$ cat src/rtl/window_scan_counter.sv
// window_scan_counter
// Nested (column, row, channel) scan generator for walking a CNN input
// feature map. It supports a stride on col/row, two loop orders, a
// start/busy/done handshake, a per-step stall and an end-of-scan flag.
// All outputs are registered except `last`, which decodes the current indices.
module window_scan_counter #(
    parameter int COLS   = 10,
    parameter int ROWS   = 8,
    parameter int CHANS  = 1,
    parameter int STRIDE = 1,
    parameter int IW     = 7,
    parameter int CW     = 4
) (
    input  logic          clk,
    input  logic          rst,
    input  logic          start,
    input  logic          en,
    input  logic          mode,
    output logic [IW-1:0] col,
    output logic [IW-1:0] row,
    output logic [CW-1:0] ch,
    output logic          valid,
    output logic          last,
    output logic          busy,
    output logic          done
);

    typedef enum logic [1:0] {
        IDLE = 2'd0,
        RUN  = 2'd1,
        DONE = 2'd2
    } state_t;

    // Limits are held one bit wider than the index. The stride sum can then
    // be compared without wrapping through 2^IW.
    localparam logic [IW:0] STEP_E  = (IW+1)'(STRIDE);
    localparam logic [IW:0] COL_LIM = (IW+1)'(COLS - 1);
    localparam logic [IW:0] ROW_LIM = (IW+1)'(ROWS - 1);
    localparam logic [CW:0] CH_LIM  = (CW+1)'(CHANS - 1);

    // Index plus stride, widened so the carry out of IW bits is kept.
    function automatic logic [IW:0] stride_sum(input logic [IW-1:0] idx);
        return {1'b0, idx} + STEP_E;
    endfunction

    state_t        state_q, state_d;
    logic [IW-1:0] col_q, col_d;
    logic [IW-1:0] row_q, row_d;
    logic [CW-1:0] ch_q, ch_d;
    logic          valid_q, valid_d;
    logic          busy_q, busy_d;
    logic          done_q, done_d;
    logic          mode_q, mode_d;

    logic [IW:0]   col_sum_s;
    logic [IW:0]   row_sum_s;
    logic          col_max_s;
    logic          row_max_s;
    logic          ch_max_s;
    logic          last_s;

    // An index is at its maximum when one more stride would pass the last
    // legal position. A dimension of size 1 is therefore always at its maximum.
    assign col_sum_s = stride_sum(col_q);
    assign row_sum_s = stride_sum(row_q);
    assign col_max_s = (col_sum_s > COL_LIM);
    assign row_max_s = (row_sum_s > ROW_LIM);
    assign ch_max_s  = ({1'b0, ch_q} >= CH_LIM);
    assign last_s    = (state_q == RUN) && col_max_s && row_max_s && ch_max_s;

    // Next-state, index stepping and handshake outputs.
    always_comb begin
        state_d = state_q;
        col_d   = col_q;
        row_d   = row_q;
        ch_d    = ch_q;
        valid_d = valid_q;
        busy_d  = busy_q;
        done_d  = done_q;
        mode_d  = mode_q;
        case (state_q)
            IDLE, DONE: begin
                if (start) begin
                    state_d = RUN;
                    col_d   = '0;
                    row_d   = '0;
                    ch_d    = '0;
                    valid_d = 1'b1;
                    busy_d  = 1'b1;
                    done_d  = 1'b0;
                    mode_d  = mode;
                end else begin
                    state_d = state_q;
                end
            end
            RUN: begin
                if (en) begin
                    if (last_s) begin
                        state_d = DONE;
                        valid_d = 1'b0;
                        busy_d  = 1'b0;
                        done_d  = 1'b1;
                    end else if (mode_q == 1'b0) begin
                        // Column innermost, then row, then channel.
                        if (!col_max_s) begin
                            col_d = col_sum_s[IW-1:0];
                        end else begin
                            col_d = '0;
                            if (!row_max_s) begin
                                row_d = row_sum_s[IW-1:0];
                            end else begin
                                row_d = '0;
                                ch_d  = ch_q + CW'(1);
                            end
                        end
                    end else begin
                        // Channel innermost, then column, then row.
                        if (!ch_max_s) begin
                            ch_d = ch_q + CW'(1);
                        end else begin
                            ch_d = '0;
                            if (!col_max_s) begin
                                col_d = col_sum_s[IW-1:0];
                            end else begin
                                col_d = '0;
                                row_d = row_sum_s[IW-1:0];
                            end
                        end
                    end
                end else begin
                    state_d = state_q;
                end
            end
            default: begin
                state_d = IDLE;
                col_d   = '0;
                row_d   = '0;
                ch_d    = '0;
                valid_d = 1'b0;
                busy_d  = 1'b0;
                done_d  = 1'b0;
                mode_d  = 1'b0;
            end
        endcase
    end

    // State and output registers. Reset has priority over every input.
    always_ff @(posedge clk) begin
        if (rst) begin
            state_q <= IDLE;
            col_q   <= '0;
            row_q   <= '0;
            ch_q    <= '0;
            valid_q <= 1'b0;
            busy_q  <= 1'b0;
            done_q  <= 1'b0;
            mode_q  <= 1'b0;
        end else begin
            state_q <= state_d;
            col_q   <= col_d;
            row_q   <= row_d;
            ch_q    <= ch_d;
            valid_q <= valid_d;
            busy_q  <= busy_d;
            done_q  <= done_d;
            mode_q  <= mode_d;
        end
    end

    assign col   = col_q;
    assign row   = row_q;
    assign ch    = ch_q;
    assign valid = valid_q;
    assign busy  = busy_q;
    assign done  = done_q;
    assign last  = last_s;

endmodule

$ cat config.mk
export PLATFORM = asap7
export DESIGN_NAME = window_scan_counter
export DESIGN_NICKNAME = d
export VERILOG_FILES = /design/src/rtl/window_scan_counter.sv
export SDC_FILE = /design/constraint.sdc
export NUM_CORES = 1
export LEC_CHECK = 0
export BUFFER_PORTS_ARGS = -buffer_cell BUFx2_ASAP7_75t_R
export CAP_MARGIN = 20
export CORE_UTILIZATION = 25
export CORNER = TC
export CTS_BUF_LIST = BUFx16f_ASAP7_75t_R
export CTS_CLUSTER_SIZE = 12
export DETAILED_ROUTE_END_ITERATION = 8
export GPL_TIMING_DRIVEN = 0
export PLACE_DENSITY_LB_ADDON = 0.2
export SLEW_MARGIN = 20
export SYNTH_ARGS = -nofsm -noshare
export SYNTH_HDL_FRONTEND = slang
export SYNTH_SLANG_ARGS = --single-unit
$ cat constraint.sdc
# times in ps, capacitances in fF
create_clock -name clk -period 264 [get_ports clk]
set_input_delay 52.8 -clock clk [delete_from_list [all_inputs] [get_ports clk]]
set_output_delay 52.8 -clock clk [all_outputs]
set_load 0.5 [all_outputs]
==> Word level (Yosys, flattened, before mapping) <==
Index checks and enable logic that the tools add are counted.
Widths: inputs -> output; s select.
{ "word_totals": {"ff_bits": 23, "latch_bits": 0, "mem_bits_rw": 0, "rom_bits": 0, "input_bits": 5, "out_inout_bits": 22, "word_cells": 64, "memories": 0} }
{ "classes": {"n_addsub": 3, "n_mul": 0, "div": 0, "order_cmp": 2, "n_eq_ne": 9, "shift": 0, "mux": 33, "n_bitwise": 1, "reduce_logical": 9} }
{ "ops": {"columns": ["cell", "n"], "rows": [
  ["$mux 7", 10],
  ["$pmux 7 s2", 2],
  ["$mux 4", 6],
  ["$add 7x1->8 const B", 2],
  ["$gt 8x3->1 const B", 1],
  ["$gt 8x4->1 const B", 1],
  ["$ne 2x2->1 const B", 4],
  ["$pmux 4 s2", 1],
  ["$mux 1", 7],
  ["$mux 2", 3],
  ["$ne 3x3->1 const B", 2],
  ["$pmux 1 s2", 3],
  ["$reduce_and 3->1", 2],
  ["$reduce_and 5->1", 1],
  ["$add 4x1->4 const B", 1],
  ["$pmux 2 s2", 1],
  ["$reduce_and 4->1", 1],
  ["$eq 2x1->1 const B", 1],
  ["$eq 2x2->1 const B", 1],
  ["$logic_and 1x1->1", 2],
  ["$logic_not 2->1", 1],
  ["$ne 2x1->1 const B", 1],
  ["$reduce_and 2->1", 1],
  ["$reduce_or 2->1", 1],
  ["$not 1->1", 1]
]} }

==> Depth between registers and ports, before layout <==
Gate-level depths: netlist (run 1).
{ "depth": {"ltp_word": 8, "mapped_depth": 7, "ltp_nobuf": 5} }

==> Least setup slack after synthesis (run 1) <==
No wires, ideal clock.
{ "synth_timing": {"kind": "register to register", "from": "register row_q[0], in the netlist row[0]", "to": "register row_q[3], in the netlist row[3]", "setup_ps": 20.3, "arrival_time_ps": 235.2, "required_ps": 243.7, "path_slack_ps": 8.5, "stages_incl_launch_ff": 8, "path_buffers": 2, "period_less_slack_ps": 255.5, "path_cell_list": "DFFHQNx1 OR3x1 AND2x2 AO32x1 BUFx6f OR2x6 BUFx12f NOR2x2"} }
{ "synth_via": {"elab_chain_cells": 8, "word_cells_on_any_way": 12, "classes_between": "add/sub: 1; order compare: 1; eq/ne: 1; mux: 7; reduce/logical: 2"} }
{ "synth_rtl": {"columns": ["element", "line_no", "source"], "rows": [
  ["from (decl)", "48", "logic [IW-1:0] row_q, row_d;"],
  ["from (signal assigned)", "161", "row_q <= row_d;"],
  ["$add 7x1->8 *", "43", "return {1'b0, idx} + STEP_E;"],
  ["$gt 8x3->1", "67", "assign row_max_s = (row_sum_s > ROW_LIM);"],
  ["$mux 7", "109", "if (!row_max_s) begin"],
  ["$mux 7", "105", "if (!col_max_s) begin"],
  ["$mux 7", "103", "end else if (mode_q == 1'b0) begin"],
  ["$mux 7", "98", "if (last_s) begin"],
  ["$mux 7", "97", "if (en) begin"],
  ["$pmux 7 s2", "81", "case (state_q)"]
]} }
Every way passes the cells marked *; elsewhere a longest branch is shown, timed or not. The select of a mux whose other input is x is not followed.
A chain may end at the register's enable or synchronous reset.

==> flow_metrics.tcl, run 1 <==
set metrics [dict create \
    status "complete, no violations" \
    fill_cells 265 \
    ir_drop_mv 2.96 \
    async_flop_share_pct 0 \
    dieArea_sq_um 88.8 \
    yosysTopAreaCellShare_pct 38.1 \
    required_ps 211 \
    clk_path_buf_depth 2 \
    yosysWarnings 1 \
    drt_iter0_markers 14 \
    drive_gt1_share_pct 44.4 \
    postCtsHoldBufs 0 \
    p_leak_nw 17.9 \
    core_sq_um 53.5 \
    clock_sinks 18 \
    final_core_utilization_pct 35.0 \
    skew_ps 1.57 \
    hold_class "in2reg" \
    viasPerCell 5.09 \
    die_x_microns 9.42 \
    htree_levels 1 \
    cts_inserted_buffers 3 \
    relSlewSlack_pct 81.9 \
    ant_nets 0 \
    drc_errors 0 \
    cts_root_buf "BUFx16f" \
    io_buffers 22 \
    synth.largest_area_cell "DFFHQNx1" \
    cts_tree "built" \
    total_power_mw 0.226 \
    drv_cap 0 \
    grt_max_degree 10 \
    ys.flop_type "DFFHQNx1" \
    rsz0062_at_grt "yes" \
    start_util_pct 25.7 \
    slew_violations 0 \
    critPathArrivalTime_ps 208 \
    yosys-top-cells-area "DFFHQNx1 (38%), INVx1 (6.3%), NOR2x1 (5.7%)" \
    end_kind "output port" \
    grt_remaining_overflow 0 \
    r2r_cells 7 \
    num_rows 27 \
    path_max_fanout 9 \
    grt_first_pass_wirelength_microns 393 \
    min_path_cells 2 \
    power.density_mw_per_mm2 12100 \
    startpoint_type "flop" \
    grt_usage_pct 3.53 \
    synth_seq_area_share_pct 38.1 \
    wirelength_microns 243 \
    die_h_microns 9.42 \
    hold_viol 0 \
    diodes 0 \
    fmax_mhz 3840 \
    pin_count 27 \
    post-route-period-util_pct 98.7 \
    drt_pass1_iterations 2 \
    worst_slew_pin_slew_ps 57.8 \
    setup_viol 0 \
    finish.net_count 151 \
    critical_path_class "reg2out" \
    place_hpwl_microns 197 \
    grt_pass1_vias 979 \
    ys_types 30 \
    post_drt_wl_per_cell_microns 1.23 \
    period_minus_slack_ps 261 \
    syn_inst 109 \
    clk_latency_ps 36 \
    netlist_area_sq_um 13.8 \
    gp_congestion 0.481 \
    vias 1008 \
    syn_avg_cell_area_sq_um 0.126 \
    areaGrowthSynthToFinish_pct 36.0 \
    clkSlewWorstSetupHoldPaths_ps 10 \
    synth_seq_cells 18 \
]
layer usage:
metal	share of wire, %	global-route usage, %	routed length [microns]
M3	47	6.42	113
M4	5.8	1.35	14
M5	7.4	2.48	18
M6	0	0	0
M2	40	7.15	97
M7	0	0	0
power breakdown:
part / internal (mW) / switching, mW
combinational: 0.0160 / 0.0149
clock: 0.0786 / 0.0302
sequential: 0.0840 / 0.00222
worst paths after layout:
path              start  endpoint  slack (ps)
hold / removal      rst    col[2]          33
setup / recovery   busy      last           3
setup reg to reg   busy    col[0]           8
hold reg to reg   ch[3]     ch[3]          55
placed cells by master (no fill, tap or decap), types with 4 or more instances in the layout:
cell | netlist | layout
NOR2x2 | 5 | 5
AO21x1 | 5 | 5
AO32x1 | 4 | 4
NOR2x1 | 9 | 9
BUFx2 | 4 | 25
INVx1 | 20 | 20
AND2x2 | 6 | 6
DFFHQNx1 | 18 | 18
AND3x1 | 5 | 4
BUFx3 | 1 | 10
OR3x1 | 6 | 6
registers in the layout (all words and copies together), names as in the netlist:
register / flops
row: 7
ch: 4
col: 4
busy: 1
mode_q: 1
state_q: 1
logic make-up after synthesis:
logic type	after synthesis	share of synthesized area, %
xor gates and xnor gates	1	1.16
AOI/OAI and AO/OA	22	18.7
and+or+nand+nor	39	29.2
other	1	0.317
DFF	18	38.1
buffers and inverters	28	12.5
layout make-up:
cell class | instances | area, sq um | area share (%)
well taps | 54 | 1.57 | 8.40
repair buffers | 30 | 2.32 | 12.4
clock buffers | 3 | 0.962 | 5.14
tie cells | 3 | 0.131 | 0.700
flip-flops and latches | 18 | 5.25 | 28.0
plain buffers | 7 | 0.787 | 4.20
multi-input cells | 62 | 6.78 | 36.2
inverters | 21 | 0.933 | 4.98
cells in the mapped netlist (all sizes together), types with 2 or more instances:
library cell	instances
INV	21
DFFHQN	18
NOR2	14
AND2	7
BUF	7
OR3	6
AND3	5
AO21	5
AO32	4
AOI21	3
NAND2	3
OA21	3
OA211	2
OAI21	2
worst max-delay path: stages, from the launching register on:
cell      delay, ps
DFFHQNx1         71
INVx2            26
NAND2x2          30
NOR2x1           22
BUFx3            21
per-stage QoR:
stage | hold slack (ps) | area, sq um | std cells | setup WS [ps] | TNS [ps]
after floorplan | 52.9 | 13.9 | 111 | 8.51 | 0
after global placement | 54.6 | 17.0 | 187 | -0.916 | -3.25
after detailed placement | 55.0 | 17.0 | 187 | -1.48 | -5.68
after CTS | 34.5 | 18.4 | 194 | -4.90 | -4.90
after global routing | 35.8 | 18.7 | 198 | -3.25 | -3.25
final | 33.1 | 18.7 | 198 | 3.45 | 0
what timing repair did:
item	CTS	global route
pin swaps	1	2
cloned	0	0
gates resized for setup	1	1
endpoints found under the hold margin	0	0
setup buffers	4	4
setup endpoints to repair	1	6
No activity file was read; power rests on OpenSTA's default activity.
==> run 2, diff against run 1 <==
- clock period: 264 -> 290 ps (I/O delays scaled with it)
==> flow_metrics.tcl, run 2 (synthesis gave the netlist of run 1 again) <==
set metrics [dict create \
    wl_m3_microns 110 \
    ant_nets 0 \
    viasPerCell 5.07 \
    regArea_sq_um 5.25 \
    post-route-period-util_pct 96.3 \
    cts_setup_buffers 0 \
    path_cells "AND4x2 -> AO211x2 -> NOR2x1 -> BUFx2" \
    drive_gt1_share_pct 40.4 \
    path_max_fanout 4 \
    finish.net_count 143 \
    cts_tree "built" \
    final_cell_mix "BUFx2 (26), INVx1 (20), DFFHQNx1 (18)" \
    grt_remaining_overflow 0 \
    status "complete, no violations" \
    diodes 0 \
    crit_family "flip-flops" \
    multi_input_area_sq_um 6.77 \
    dieArea_sq_um 88.8 \
    drt_pass1_iterations 2 \
    slew_violations 0 \
    final_cell_area_sq_um 18.0 \
    relSlewSlack_pct 82.1 \
    place_ws_ps 24.5 \
    skew_ps 1.45 \
    grt_first_pass_wirelength_microns 384 \
    cts_root_buf "BUFx16f" \
    place_hpwl_microns 197 \
    io_buffers 22 \
    critPathArrivalTime_ps 221 \
    cp_slowest_stage_delay_ps 63 \
    power.density_mw_per_mm2 11400 \
    drv_cap 0 \
    final_core_utilization_pct 33.6 \
    clk_path_buf_depth 2 \
    die_x_microns 9.42 \
    end_kind "output port" \
    startpoint_type "flop" \
    hold_viol 0 \
    slowest_stage "DFFHQNx1" \
    setup_slack_ps 10.8 \
    setup_viol 0 \
    start_util_pct 25.7 \
    wirelength_microns 239 \
    fmax_mhz 3580 \
    drt_iter0_markers 10 \
    core_sq_um 53.5 \
    clk_latency_ps 36 \
    p_leak_nw 16.2 \
    grt_max_degree 10 \
    cts_resized 0 \
    pin_count 27 \
    largest_reg_flops 7 \
    finalSetupTns_ps 0 \
    grt_pass1_vias 957 \
    rsz0062_at_grt "no" \
    fill_cells 266 \
    final_common_cell "BUFx2" \
    num_rows 27 \
    clkSlewWorstSetupHoldPaths_ps 9 \
    grt_usage_pct 3.46 \
    hold_class "in2reg" \
    worst_slew_pin_slew_ps 57.3 \
    post_drt_wl_per_cell_microns 1.26 \
    gp_congestion 0.481 \
    critical_path_class "reg2out" \
    postCtsHoldBufs 0 \
    die_h_microns 9.42 \
    period_minus_slack_ps 279 \
    cts_inserted_buffers 3 \
    required_ps 232 \
    place_area_sq_um 17.0 \
    drc_errors 0 \
    htree_levels 1 \
    areaGrowthSynthToFinish_pct 30.7 \
    ir_drop_mv 2.67 \
    clock_sinks 18 \
    wl_m2_microns 93 \
    vias 964 \
    wl_m4_microns 16 \
    crit_buf_inv 1 \
]
run 2: changes by cell type in the layout (fill, tap and decap cells not counted):
cell    delta
BUFx3      -9
AND3x1     +1
AND3x2     -1
BUFx2      +1
run 2: power by group:
| part | leakage, nW | internal, mW | switching (mW) |
|---|---|---|---|
| sequential | 3.96 | 0.0765 | 0.00209 |
| clock | 1.53 | 0.0715 | 0.0273 |
| combinational | 10.7 | 0.0139 | 0.0134 |
| total | 16.2 | 0.162 | 0.0428 |
run 2: metrics by stage:
| stage | power, mW | hold slack, ps | std cells |
|---|---|---|---|
| floorplan | 0.103 | 52.9 | 111 |
| global placement | 0.108 | 54.6 | 187 |
| detailed placement | 0.108 | 55.0 | 187 |
| CTS | 0.206 | 39.7 | 190 |
| global route | 0.209 | 41.0 | 190 |
| finish | 0.205 | 38.5 | 190 |
run 2: worst paths after layout:
kind | start | to | slack (ps) | depth (start not counted)
worst min-delay path | rst | col[2] | 39 | 2
worst min register to register | ch[3] | ch[3] | 55 | 1
worst max-delay path | row[4] | last | 11 | 4
worst max register to register | row[0] | row[6] | 29 | 7
run 2: area by class of cell:
class	count	area share [%]
flip-flops and latches	18	29.1
repair buffers	22	8.91
multi-input cells	62	37.6
well taps	54	8.74
inverters	21	5.18
clock buffers	3	5.34
plain buffers	7	4.37
tie cells	3	0.729
run 2: routing by layer:
metal	track usage, %	share of wire [%]
M6	0	0
M2	6.94	39
M3	6.28	46
M7	0	0
M4	1.35	6.7
M5	2.48	7.5
==> run 3, diff against run 2 <==
- ABC_AREA: not set -> 1
- CORE_UTILIZATION: 25 -> 45
==> flow_metrics.tcl, run 3 <==
set metrics [dict create \
    hold_viol 0 \
    clkSlewWorstSetupHoldPaths_ps 10 \
    drt_iter0_markers 20 \
    synth_seq_area_share_pct 32.5 \
    skew_ps 2.10 \
    wirelength_microns 265 \
    yosys-top-cells-area "DFFHQNx1 (33%), AOI21x1 (6.5%), INVx1 (6.5%)" \
    yosysWarnings 1 \
    grt_remaining_overflow 0 \
    startpoint_type "flop" \
    place_hpwl_microns 210 \
    largest_reg_flops 7 \
    syn_avg_cell_area_sq_um 0.120 \
    drv_cap 0 \
    post-route-period-util_pct 104 \
    multi_input_area_sq_um 9.01 \
    grt_usage_pct 5.50 \
    clk_latency_ps 36 \
    num_rows 21 \
    grt_use_m2_pct 11.5 \
    drc_errors 0 \
    ys.flop_type "DFFHQNx1" \
    synth_seq_cells 18 \
    cts_root_buf "BUFx16f" \
    ant_nets 0 \
    setup_slack_ps -12.2 \
    hold_ws_ps 49.6 \
    finish.net_count 178 \
    final_cell_area_sq_um 21.0 \
    synth.most_common_cell "INVx1" \
    core_sq_um 33.7 \
    yosysTopAreaCellShare_pct 32.5 \
    diodes 0 \
    start_util_pct 47.9 \
    ys_types 24 \
    rsz0062_at_grt "yes" \
    regArea_sq_um 5.25 \
    cts_inserted_buffers 3 \
    final_core_utilization_pct 62.4 \
    hold_class "in2reg" \
    slew_violations 0 \
    setup_viol 2 \
    drt_pass1_iterations 2 \
    power.density_mw_per_mm2 10700 \
    grt_max_degree 11 \
    vias 1097 \
    critPathArrivalTime_ps 244 \
    violations "negative setup slack" \
    final_cell_mix "BUFx2 (26), INVx1 (24), DFFHQNx1 (18)" \
    path_max_fanout 4 \
    grt_pass1_vias 1138 \
    fill_cells 176 \
    m4_usage_pct 2.22 \
    htree_levels 1 \
    io_buffers 22 \
    async_flop_share_pct 0 \
    pin_count 27 \
    cts_tree "built" \
    required_ps 232 \
    syn_inst 134 \
    grt_first_pass_wirelength_microns 467 \
    post_drt_wl_per_cell_microns 1.24 \
    clock_sinks 18 \
    viasPerCell 5.13 \
    die_x_microns 7.99 \
    synth.largest_area_cell "DFFHQNx1" \
    place_ws_ps -4.47 \
    period_minus_slack_ps 302 \
    total_power_mw 0.225 \
    clk_path_buf_depth 2 \
    end_kind "output port" \
    grt.m3_usage_pct 11.3 \
    areaGrowthSynthToFinish_pct 30.3 \
    relSlewSlack_pct 79.1 \
    busiest_layer "M2" \
    die_h_microns 7.99 \
    status "complete, but fails checks" \
    worst_slew_pin_slew_ps 67.0 \
    final_common_cell "BUFx2" \
    gp_congestion 0.498 \
    netlist_area_sq_um 16.1 \
    critical_path_class "reg2out" \
    place_area_sq_um 19.0 \
    fmax_mhz 3310 \
    synthTopCellsByCount "INVx1 (24), DFFHQNx1 (18), NAND2x1 (11), NOR2x1 (11), AOI21x1 (9)" \
    dieArea_sq_um 63.8 \
    p_leak_nw 19.7 \
    drive_gt1_share_pct 41.3 \
    ir_drop_mv 4.94 \
]
-- run 3: through the flow --
step | instances | TNS, ps
after floorplan | 136 | 0
after global placement | 200 | -5.65
after detailed placement | 200 | -17.2
after CTS | 209 | -56.1
after global routing | 214 | -82.4
final | 214 | -13.4
-- run 3: where the power goes --
| group | internal, mW | switching [mW] |
|---|---|---|
| logic | 0.0176 | 0.0229 |
| clock network | 0.0725 | 0.0304 |
| registers | 0.0785 | 0.00346 |
| total | 0.169 | 0.0568 |
-- run 3: logic make-up after synthesis --
family | Yosys count | share of synthesized area, %
simple gates | 52 | 35.1
buf+inv | 35 | 11.7
compound gates | 24 | 16.4
flops | 18 | 32.5
xor+xnor | 4 | 4.07
other cells | 1 | 0.271
-- run 3: area by class of cell --
cell class | count | area share (%)
multi-input cells | 80 | 42.9
flip-flops and latches | 18 | 25.0
repair buffers | 32 | 11.9
inverters | 28 | 6.32
well taps | 42 | 5.83
clock buffers | 3 | 4.58
plain buffers | 7 | 2.64
tie cells | 3 | 0.625
clock inverters | 1 | 0.278
-- run 3: path summary, 6_finish.rpt --
path | start | to | slack [ps] | cells past startpoint
max | row[1] | last | -12 | 8
min reg2reg | col[1] | col[1] | 56 | 1
max reg2reg | row[1] | col[0] | -1 | 10
min | start | busy | 50 | 3
-- run 3: per-layer routing --
metal | up-vias | wire (microns)
M1 | 478 | -
M2 | 565 | 108
M3 | 40 | 131
M4 | 14 | 16
M5 | 0 | 8
M6 | 0 | 0
M7 | - | 0
-- run 3: repair_timing --
item                                    in CTS  in global routing
pin swaps                                    7                 10
resized for setup                            1                  1
hold buffers                                 0                  0
setup buffers                                5                  5
endpoints found under the setup margin       1                 14
-- run 3: critical path, stage by stage, from the launching register on --
cell,delay [ps]
DFFHQNx1,66
NOR2x2,27
NAND2x2,20
OAI21x1,12
NOR2x1,15
OAI21x1,14
NAND2x1,18
NOR2x1,14
BUFx3,20
